[src/rtl/eightbit_ser_tx_if.sv]
// Byte handshake bundle for the serial transmitter.
// in_data/in_val from producer, in_rdy back from transmitter.
interface eightbit_ser_tx_if;
  logic [7:0] in_data;
  logic       in_val;
  logic       in_rdy;

  modport master (
    output in_data,
    output in_val,
    input  in_rdy
  );

  modport slave (
    input  in_data,
    input  in_val,
    output in_rdy
  );
endinterface

[src/rtl/eightbit_ser_tx.sv]
// 8N1 serial transmitter: start bit, 8 data LSB first, stop bit.
// Ports: clk, reset (async high), s (byte handshake), tx, busy.
module eightbit_ser_tx #(
  parameter int CLKS_PER_BIT = 4
) (
  input  logic             clk,
  input  logic             reset,
  eightbit_ser_tx_if.slave s,
  output logic             tx,
  output logic             busy
);

  typedef enum logic [1:0] {
    IDLE,
    START,
    DATA,
    STOP
  } state_t;

  localparam logic [7:0] CMAX = 8'(CLKS_PER_BIT - 1);

  state_t     state, state_d;
  logic [7:0] cnt, cnt_d;
  logic [2:0] idx, idx_d;
  logic [7:0] sh, sh_d;
  logic       tx_d;
  logic       bit_end;

  assign bit_end  = (cnt == CMAX);
  assign s.in_rdy = (state == IDLE);
  assign busy     = (state != IDLE);

  always_ff @(posedge clk or posedge reset) begin
    if (reset) begin
      state <= IDLE;
      cnt   <= '0;
      idx   <= '0;
      sh    <= '0;
      tx    <= 1'b1;
    end else begin
      state <= state_d;
      cnt   <= cnt_d;
      idx   <= idx_d;
      sh    <= sh_d;
      tx    <= tx_d;
    end
  end

  // tx is registered from the next-state value so
  // each bit appears on the line in its own first cycle.
  always_comb begin
    state_d = state;
    cnt_d   = bit_end ? 8'd0 : cnt + 8'd1;
    idx_d   = idx;
    sh_d    = sh;
    tx_d    = tx;
    unique case (1'b1)
      (state == IDLE): begin
        cnt_d = '0;
        idx_d = '0;
        tx_d  = 1'b1;
        if (s.in_val) begin
          state_d = START;
          sh_d    = s.in_data;
          tx_d    = 1'b0;
        end
      end
      (state == START): begin
        if (bit_end) begin
          state_d = DATA;
          tx_d    = sh[0];
        end
      end
      (state == DATA): begin
        if (bit_end) begin
          idx_d = idx + 3'd1;
          if (idx == 3'd7) begin
            state_d = STOP;
            tx_d    = 1'b1;
          end else begin
            sh_d = sh >> 1;
            tx_d = sh[1];
          end
        end
      end
      (state == STOP): begin
        tx_d = 1'b1;
        if (bit_end) begin
          state_d = IDLE;
        end
      end
      default: begin
        state_d = IDLE;
        tx_d    = 1'b1;
      end
    endcase
  end

`ifdef FORMAL
  always_comb begin
    if (!reset) begin
      if (state == IDLE || state == STOP) begin
        assert (tx);
      end
      assert (s.in_rdy == !busy);
      assert (cnt < 8'(CLKS_PER_BIT));
    end
  end

  always_ff @(posedge clk) begin
    if (!reset && idx_d != idx) begin
      assert (bit_end);
    end
  end
`endif

endmodule

[src/flat_wrapper.sv]
// flat-port wrapper written by rule: the top's interface ports become plain ports
module eightbit_ser_tx_flat 
#(
  parameter int CLKS_PER_BIT = 4
)
  (clk, reset, tx, busy, s_in_data, s_in_val, s_in_rdy);
  eightbit_ser_tx_if s_i ();
  input  logic clk;
  input  logic reset;
  output logic tx;
  output logic busy;
  input wire logic [$bits(s_i.in_data)-1:0] s_in_data;
  input wire logic [$bits(s_i.in_val)-1:0] s_in_val;
  output wire logic [$bits(s_i.in_rdy)-1:0] s_in_rdy;
  assign s_i.in_data = s_in_data;
  assign s_i.in_val = s_in_val;
  assign s_in_rdy = s_i.in_rdy;
  eightbit_ser_tx #(.CLKS_PER_BIT(CLKS_PER_BIT)) u_core (.clk(clk), .reset(reset), .s(s_i), .tx(tx), .busy(busy));
endmodule
[config.mk]
export PLATFORM = asap7
export DESIGN_NAME = eightbit_ser_tx_flat
export DESIGN_NICKNAME = d
export VERILOG_FILES = /design/src/rtl/eightbit_ser_tx_if.sv /design/src/rtl/eightbit_ser_tx.sv /design/src/flat_wrapper.sv
export SDC_FILE = /design/constraint.sdc
export NUM_CORES = 1
export LEC_CHECK = 0
export BUFFER_PORTS_ARGS = -buffer_cell BUFx2_ASAP7_75t_R
export CAP_MARGIN = 20
export CORE_MARGIN = 2.5
export CORE_UTILIZATION = 55
export CORNER = TC
export CTS_BUF_LIST = BUFx8_ASAP7_75t_R
export DETAILED_ROUTE_END_ITERATION = 10
export PLACE_DENSITY = 0.83
export SLEW_MARGIN = 15
export SYNTH_ARGS = -nofsm -noshare
export SYNTH_HDL_FRONTEND = slang
export SYNTH_SLANG_ARGS = --single-unit
[constraint.sdc]
# times in ps, capacitances in fF
create_clock -name clk -period 720 [get_ports clk]
set_input_delay 36 -clock clk [delete_from_list [all_inputs] [get_ports clk]]
set_output_delay 36 -clock clk [all_outputs]
set_load 2 [all_outputs]
==> results.tsv, run 1 <==
stage	metric	value	unit
setup_path	path_cells	NAND2x1 > INVx1 > BUFx2	
logic_synthesis	ys_ff_latch	22	
setup_path	start_kind	flip-flop	
grt	grtUsagem3	7.47	%
min_path	hold_depth	3	
clocking	clk_pin_slew	17	ps
floorplanning	core	30.3	µm²
power_and_ir_drop	p_leak	0.0135	µW
place	io_buffers	13	
setup_path	critical_path_class	flip-flop to primary output	
detailed_routing	vias	1314	
floorplanning	num_rows	20	
layout	nets	168	
floorplanning	die-area	114	µm²
clocking	postCtsSetupBuffers	0	
sta	fin_hold_ws	9.43	ps
grt	grt_pass1_vias	1178	
place	gp_congestion	0.478	
power_and_ir_drop	vdd_drop_max	5160	µV
sta	relSlewSlack	41.0	%
setup_path	endpoint_kind	primary output	
detailed_routing	ant_nets	0	
logic_synthesis	yosysWarnings	1	
clocking	clock_path_buffers	2	
sta	period_minus_slack	330	ps
detailed_routing	initialDrtViolationCount	54	
sta	rsz0062_at_grt	false	
sta	setup_tns	0	ps
clocking	cts.sinks	22	
floorplanning	die_width	10.7	µm
detailed_routing	wirelength	344	µm
grt	track_usage	3.86	%
clocking	cts_made_buffers	3	
layout	finish.instance_area	21.1	µm²
sta	hold_viol	0	
clocking	h-tree-depth	1	
setup_path	required	684	ps
floorplanning	io_pins	14	
sta	max_freq	3.03	GHz
setup_path	arrival	294	ps
setup_path	reg2reg_depth	4	
power_and_ir_drop	finalPower	187	µW
place	place_hpwl	262	µm
clocking	clockRootBuffer	BUFx8	
sta	skew	2.66	ps
detailed_routing	dr.pass1.iters	2	
clocking	insertion_delay	46	ps
logic_synthesis	syn_area	17.8	µm²
place	placed_area	20.4	µm²
detailed_routing	wl_m3	182	µm
detailed_routing	drc	0	
layout	n_fill_cell	134	
sta	post-route-period-util	45.8	%
setup_path	slowest_delay	107	ps
clocking	cts_tree	built	
sta	setup_violations	0	
detailed_routing	wl_m4	39	µm
setup_path	critPathMaxFanout	16	
job	drv_cap	0	
power_and_ir_drop	powerDensity	8860	nW/µm²
detailed_routing	via_per_inst	6.70	
logic_synthesis	seq_area_frac_synth	46.9	%
place	dpl_worst_slack	437	ps
logic_synthesis	syn_inst	123	
clocking	hold_buffers	0	
sta	tightest_slew	189	ps
grt	busiest_layer	M2	
grt	grt-ovfl-total	0	
outcome	status	completed	
sta	slew_viol_final	0	
grt	grt_max_degree	23	
logic_synthesis	ys_types	23	
floorplanning	initial_core_util	58.7	%
grt	grtUsagem2	8.30	%
detailed_routing	m2Wirelength	113	µm
grt	grt_pass1_wl	577	µm
clocking	cts_resized	0	
sta	worst_slack	390	ps
layout	syn2layout_area_growth	18.8	%
grt	grt.m4_usage	2.00	%
floorplanning	fp.dieH	10.7	µm
min_path	min_path_type	input port to flip-flop	
logic_synthesis	syn_area_per_cell	0.145	µm²
layout	num_antenna_cells	0	
layout	post_route_cells_drive_above_1_share	26.9	%
setup_path	slowest_stage	DFFASRHQNx1	
detailed_routing	wl_per_cell	1.76	µm
## final timing paths
check | from | end | slack [ps]
max | u_core.state[0] | s_in_rdy | 390
min | s_in_data[7] | u_core.sh[7] | 9
max reg2reg | u_core.state[0] | u_core.state[0] | 436
min reg2reg | u_core.idx[1] | u_core.idx[1] | 64
max in group asynchronous | reset | u_core.tx | 607
min in group asynchronous | reset | u_core.cnt[6] | 34
## layer usage
metal	up-vias	share of wire [%]
M1	480	-
M2	730	33
M3	94	53
M4	10	11
M5	0	2.3
M6	0	0
M7	-	0
## layout make-up
cell class              count  area [µm²]  area share, %
well taps                  40        1.17           5.52
inverters                  15       0.656           3.11
multi-input cells          80        8.35           39.5
tie cells                  22       0.962           4.55
flip-flops and latches     22        8.34           39.5
repair buffers             13       0.948           4.49
clock buffers               4       0.700           3.31
## cell families after synthesis
logic type             count (synthesis)  share of synthesized area (%)
XOR/XNOR                               5                           4.51
AO/OA/AOI/OAI                         27                           17.0
flip-flops                            22                           46.9
other                                  1                          0.246
buffers and inverters                 20                           5.90
AND/OR/NAND/NOR                       48                           25.4
## flip-flops by register name, indices dropped and copies added, names as in the netlist
signal,cells
u_core.idx,3
u_core.sh,8
u_core.state,2
u_core.tx,1
u_core.cnt,8
## cell usage after synthesis, drive strengths merged
cell | n | share of area (%)
AO21 | 11 | 5.4
NOR2 | 3 | 1.5
NAND3 | 1 | 0.90
OR3 | 5 | 2.5
XOR2 | 3 | 2.7
OA33 | 7 | 5.7
OR2 | 1 | 0.49
OA211 | 1 | 0.66
AND3 | 15 | 8.0
BUF | 5 | 2.2
OAI22 | 1 | 0.82
OR4 | 4 | 2.3
OAI21 | 5 | 3.3
NAND2 | 6 | 3.0
AND2 | 8 | 3.9
OA21 | 2 | 1.1
TIEHI | 1 | 0.25
INV | 15 | 3.7
DFFASRHQN | 22 | 47
AND4 | 5 | 2.9
XNOR2 | 2 | 1.8
## where the power goes
group          total [µW]  internal, µW  switching, µW
registers            66.7          51.1           15.6
logic                90.3          45.7           44.6
clock network        30.2          18.8           11.4
## worst max-delay path, delay by kind of cell (launching register included)
family | cells | cell delay, ps
and+or+nand+nor | 1 | 74
buffers and inverters | 2 | 64
DFF | 1 | 107
## cells in the final DEF, fill, tap and decap left out, drive strengths merged, types with 5 or more instances in the layout
| cell type | n |
|---|---|
| AND4 | 5 |
| TIEHI | 22 |
| OR3 | 5 |
| DFFASRHQN | 22 |
| INV | 15 |
| OA33 | 7 |
| AO21 | 11 |
| AND2 | 8 |
| BUF | 17 |
| AND3 | 15 |
| OAI21 | 5 |
| NAND2 | 6 |
## stage by stage
stage          util, %  cells
2_1_floorplan        -    144
6_report          69.7    196
3_3_place_gp      67.4    192
3_5_place_dp      67.4    192
5_1_grt           69.7    196
4_1_cts           69.7    196
Power figures use the tool's default switching activity.
==> run 2, diff against run 1 <==
--- a/config.mk
+++ b/config.mk
@@ -8,11 +8,11 @@
 export BUFFER_PORTS_ARGS = -buffer_cell BUFx2_ASAP7_75t_R
 export CAP_MARGIN = 20
 export CORE_MARGIN = 2.5
-export CORE_UTILIZATION = 55
+export CORE_UTILIZATION = 54
 export CORNER = TC
 export CTS_BUF_LIST = BUFx8_ASAP7_75t_R
 export DETAILED_ROUTE_END_ITERATION = 10
-export PLACE_DENSITY = 0.83
+export PLACE_DENSITY = 0.85
 export SLEW_MARGIN = 15
 export SYNTH_ARGS = -nofsm -noshare
 export SYNTH_HDL_FRONTEND = slang
==> constraint.sdc (replaced) <==
# times in ps, capacitances in fF
create_clock -name clk -period 295 [get_ports clk]
set_input_delay 14.75 -clock clk [delete_from_list [all_inputs] [get_ports clk]]
set_output_delay 14.75 -clock clk [all_outputs]
set_load 2 [all_outputs]
==> results.tsv, run 2 (synthesis results as in run 1) <==
stage	metric	value	unit
power_and_ir_drop	vdd_drop_max	16600	µV
detailed_routing	m2Wirelength	116	µm
sta	tightest_slew	81.7	ps
clocking	clockRootBuffer	BUFx8	
layout	post_route_cells_drive_above_1_share	30.9	%
floorplanning	initial_core_util	58.1	%
min_path	min_path_type	input port to flip-flop	
floorplanning	core	30.6	µm²
sta	skew	2.43	ps
grt	grt_pass1_vias	1199	
detailed_routing	ant_nets	0	
sta	period_minus_slack	266	ps
clocking	clock_path_buffers	2	
clocking	clk_pin_slew	17	ps
setup_path	arrival	296	ps
clocking	cts_resized	0	
clocking	h-tree-depth	1	
sta	relSlewSlack	74.5	%
setup_path	start_kind	flip-flop	
place	placed_area	20.9	µm²
layout	nets	177	
detailed_routing	wl_m3	165	µm
clocking	cts.sinks	22	
layout	reg_top3	u_core.cnt (8), u_core.sh (8), u_core.idx (3)	
clocking	postCtsSetupBuffers	0	
place	gp_congestion	0.464	
detailed_routing	initialDrtViolationCount	96	
layout	syn2layout_area_growth	22.3	%
grt	grt_pass1_wl	568	µm
sta	slew_viol_final	0	
sta	rsz0062_at_grt	false	
floorplanning	io_pins	14	
layout	num_antenna_cells	0	
outcome	status	completed	
setup_path	required	325	ps
grt	grt_max_degree	16	
power_and_ir_drop	p_leak	0.0142	µW
layout	seq_area	8.34	µm²
clocking	insertion_delay	46	ps
detailed_routing	via_per_inst	6.38	
clocking	cts_made_buffers	3	
detailed_routing	dr.pass1.iters	3	
layout	multi_input_area	8.35	µm²
floorplanning	fp.dieH	10.7	µm
setup_path	critPathMaxFanout	6	
detailed_routing	wl_m4	43	µm
layout	finish.instance_area	21.8	µm²
job	drv_cap	0	
sta	hold_viol	0	
place	place_hpwl	255	µm
clocking	cts_tree	built	
floorplanning	die-area	115	µm²
sta	setup_tns	0	ps
layout	mostFrequentLayoutCells	22 x DFFASRHQNx1, 22 x TIEHIx1, 17 x BUFx2	
detailed_routing	wl_per_cell	1.65	µm
floorplanning	die_width	10.7	µm
detailed_routing	wirelength	339	µm
setup_path	endpoint_kind	flip-flop	
sta	post-route-period-util	90.1	%
clocking	hold_buffers	4	
detailed_routing	drc	0	
power_and_ir_drop	powerDensity	21100	nW/µm²
floorplanning	num_rows	20	
detailed_routing	vias	1308	
grt	track_usage	3.74	%
setup_path	critical_path_class	flip-flop to flip-flop	
grt	grt-ovfl-total	0	
layout	n_fill_cell	156	
place	io_buffers	13	
sta	max_freq	3.76	GHz
sta	setup_violations	0	
[run 2: cell count changes in the layout (fill, tap and decap cells not counted)]
cell	before	now
BUFx3	0	5
BUFx8	4	3
BUFx2	13	17
INVx3	0	1
[run 2: path summary, 6_finish.rpt]
check                         startpoint             to  slack [ps]  cells after the start
max                        u_core.cnt[0]  u_core.cnt[7]          29                      4
min                             s_in_val   u_core.sh[7]          10                      4
max reg2reg                u_core.cnt[0]  u_core.cnt[7]          29                      4
min reg2reg                u_core.idx[1]  u_core.idx[1]          65                      1
max in group asynchronous          reset  u_core.cnt[3]         211                      5
min in group asynchronous          reset  u_core.cnt[2]          15                      4
[run 2: worst max-delay path, stage by stage, from the launching register on]
cell and delay [ps]:
DFFASRHQNx1 82, OR4x1 61, OR4x1 50, XOR2x2 38
AND2x2 19
[run 2: layer usage]
metal	vias to the layer above	part of all wire (%)	GRT usage (%)
M1	498	-	-
M2	695	34	8.40
M3	105	49	7.04
M4	10	13	1.70
M5	0	4.1	1.15
M6	0	0	0
M7	-	0	0
[run 2: per-stage QoR]
stage	worst slack (ps)	util (%)	power, µW	cells	hold slack, ps
floorplan	45.5	-	361	144	21.1
global placement	42.2	68.1	390	197	32.0
detailed placement	35.1	68.1	394	197	33.3
CTS	31.6	71.0	459	205	10.6
global route	24.7	71.0	477	205	10.5
finish	29.3	71.0	459	205	10.5
[run 2: power by group]
group          switching [µW]  total [µW]  internal [µW]
registers                28.9         153            125
logic                     119         241            122
clock network            29.0        65.1           36.1
total                     176         459            283
[run 2: layout make-up]
type / instances / area share (%)
multi-input cells: 80 / 38.4
tie cells: 22 / 4.42
well taps: 40 / 5.36
flip-flops and latches: 22 / 38.3
repair buffers: 22 / 7.71
clock buffers: 3 / 2.41
inverters: 15 / 3.02
clock inverters: 1 / 0.335
==> run 3, diff against run 2 <==
--- a/config.mk
+++ b/config.mk
@@ -7,8 +7,10 @@
 export LEC_CHECK = 0
 export BUFFER_PORTS_ARGS = -buffer_cell BUFx2_ASAP7_75t_R
 export CAP_MARGIN = 20
+export CELL_PAD_IN_SITES_DETAIL_PLACEMENT = 1
+export CELL_PAD_IN_SITES_GLOBAL_PLACEMENT = 1
 export CORE_MARGIN = 2.5
-export CORE_UTILIZATION = 54
+export CORE_UTILIZATION = 44
 export CORNER = TC
 export CTS_BUF_LIST = BUFx8_ASAP7_75t_R
 export DETAILED_ROUTE_END_ITERATION = 10
==> constraint.sdc (replaced) <==
# times in ps, capacitances in fF
create_clock -name clk -period 295 [get_ports clk]
set_input_delay 14.75 -clock clk [delete_from_list [all_inputs] [get_ports clk]]
set_output_delay 14.75 -clock clk [all_outputs]
set_load 1 [all_outputs]
==> results.tsv, run 3 (synthesis results as in run 1) <==
stage	metric	value	unit
outcome	status	completed	
detailed_routing	ant_nets	0	
clocking	cts_made_buffers	3	
layout	nets	176	
layout	n_fill_cell	274	
power_and_ir_drop	p_leak	0.0143	µW
grt	grt_pass1_wl	611	µm
power_and_ir_drop	finalPower	469	µW
sta	fin_hold_ws	7.42	ps
place	place_hpwl	289	µm
place	gp_congestion	0.492	
layout	reg_top3	u_core.cnt (8), u_core.sh (8), u_core.idx (3)	
clocking	insertion_delay	47	ps
layout	mostFrequentLayoutCells	22 x DFFASRHQNx1, 22 x TIEHIx1, 16 x BUFx2	
sta	skew	3.13	ps
clocking	clockRootBuffer	BUFx8	
layout	post_route_cells_drive_above_1_share	30.5	%
sta	slew_viol_final	0	
detailed_routing	m2Wirelength	134	µm
sta	rsz0062_at_grt	false	
sta	period_minus_slack	262	ps
setup_path	start_kind	flip-flop	
floorplanning	initial_core_util	47.4	%
floorplanning	die-area	129	µm²
detailed_routing	vias	1357	
detailed_routing	wl_m3	175	µm
power_and_ir_drop	vdd_drop_max	6870	µV
setup_path	critical_path_class	flip-flop to flip-flop	
floorplanning	io_pins	14	
detailed_routing	drc	0	
sta	max_freq	3.82	GHz
setup_path	cpMostUsedCell	OR4x1	
sta	post-route-period-util	88.8	%
layout	finish.instance_area	21.9	µm²
layout	syn2layout_area_growth	23.1	%
detailed_routing	initialDrtViolationCount	48	
clocking	cts_tree	built	
grt	track_usage	3.65	%
setup_path	endpoint_kind	flip-flop	
detailed_routing	wirelength	378	µm
clocking	clk_pin_slew	19	ps
setup_path	critPathMaxFanout	6	
floorplanning	core	37.5	µm²
detailed_routing	via_per_inst	6.52	
detailed_routing	dr.pass1.iters	2	
layout	num_antenna_cells	0	
job	drv_cap	0	
clocking	h-tree-depth	1	
setup_path	slowest_delay	81	ps
grt	grt_max_degree	14	
sta	setup_violations	0	
power_and_ir_drop	powerDensity	21400	nW/µm²
setup_path	slowest_stage	DFFASRHQNx1	
grt	grt-ovfl-total	0	
place	placed_area	21.0	µm²
place	io_buffers	13	
setup_path	arrival	292	ps
clocking	clock_path_buffers	2	
clocking	cts.sinks	22	
detailed_routing	wl_m4	52	µm
clocking	cts_resized	0	
floorplanning	fp.dieH	11.4	µm
sta	hold_viol	0	
floorplanning	num_rows	22	
setup_path	required	325	ps
floorplanning	die_width	11.4	µm
setup_path	path_cells	OR4x1 > OR4x1 > XOR2x2 > AND2x2	
detailed_routing	wl_per_cell	1.82	µm
min_path	min_path_type	input port to async pin	
sta	tightest_slew	116	ps
sta	relSlewSlack	63.7	%
grt	grt_pass1_vias	1282	
sta	setup_tns	0	ps
-- run 3: changes by cell type in the layout (fill, tap and decap cells not counted) --
| cell | previous run | this run |
|---|---|---|
| BUFx2 | 17 | 16 |
| BUFx8 | 3 | 4 |
| INVx3 | 1 | 0 |
-- run 3: timing repair --
| action | in CTS | in global routing |
|---|---|---|
| setup buffers | 0 | 0 |
| hold endpoints to repair | 12 | 0 |
| hold buffers | 3 | 0 |
-- run 3: metal layers --
metal	up-vias	share of wire, %	global-route usage (%)
M2	748	35	7.77
M1	496	-	-
M5	0	4.0	1.23
M7	-	0	0
M3	104	46	6.92
M6	0	0	0
M4	9	14	1.87
-- run 3: worst paths after layout --
check	from	end	cells after the start	slack (ps)
setup reg to reg	u_core.cnt[0]	u_core.cnt[7]	4	33
max in group asynchronous	reset	u_core.idx[1]	4	212
min in group clk	s_in_val	u_core.sh[7]	4	9
hold reg to reg	u_core.idx[1]	u_core.idx[1]	1	65
hold / removal	reset	u_core.sh[7]	3	7
setup / recovery	u_core.cnt[0]	u_core.cnt[7]	4	33
-- run 3: cell type report --
| cell class | count | area [µm²] | share of cell area (%) |
|---|---|---|---|
| Timing Repair Buffer | 21 | 1.60 | 7.32 |
| Sequential cell | 22 | 8.34 | 38.1 |
| Tap cell | 44 | 1.28 | 5.86 |
| Tie cell | 22 | 0.962 | 4.39 |
| Multi-Input combinational cell | 80 | 8.35 | 38.1 |
| Clock buffer | 4 | 0.700 | 3.20 |
| Inverter | 15 | 0.656 | 3.00 |
-- run 3: power breakdown --
part	leakage, µW	internal (µW)	switching (µW)
clock network	0.000955	46.0	28.4
logic	0.00970	122	120
registers	0.00363	124	28.1
-- run 3: critical path, delay by kind of cell, from the launching register on --
family,cells,cell delay [ps]
AND/OR/NAND/NOR,3,128
flip-flops,1,81
XOR/XNOR,1,36
-- run 3: through the flow --
step / instances / utilization (%) / worst slack, ps
floorplan: 144 / - / 45.5
global placement: 201 / 55.9 / 41.8
detailed placement: 201 / 55.9 / 35.4
CTS: 208 / 58.4 / 34.6
global route: 208 / 58.4 / 29.4
finish: 208 / 58.4 / 33.1
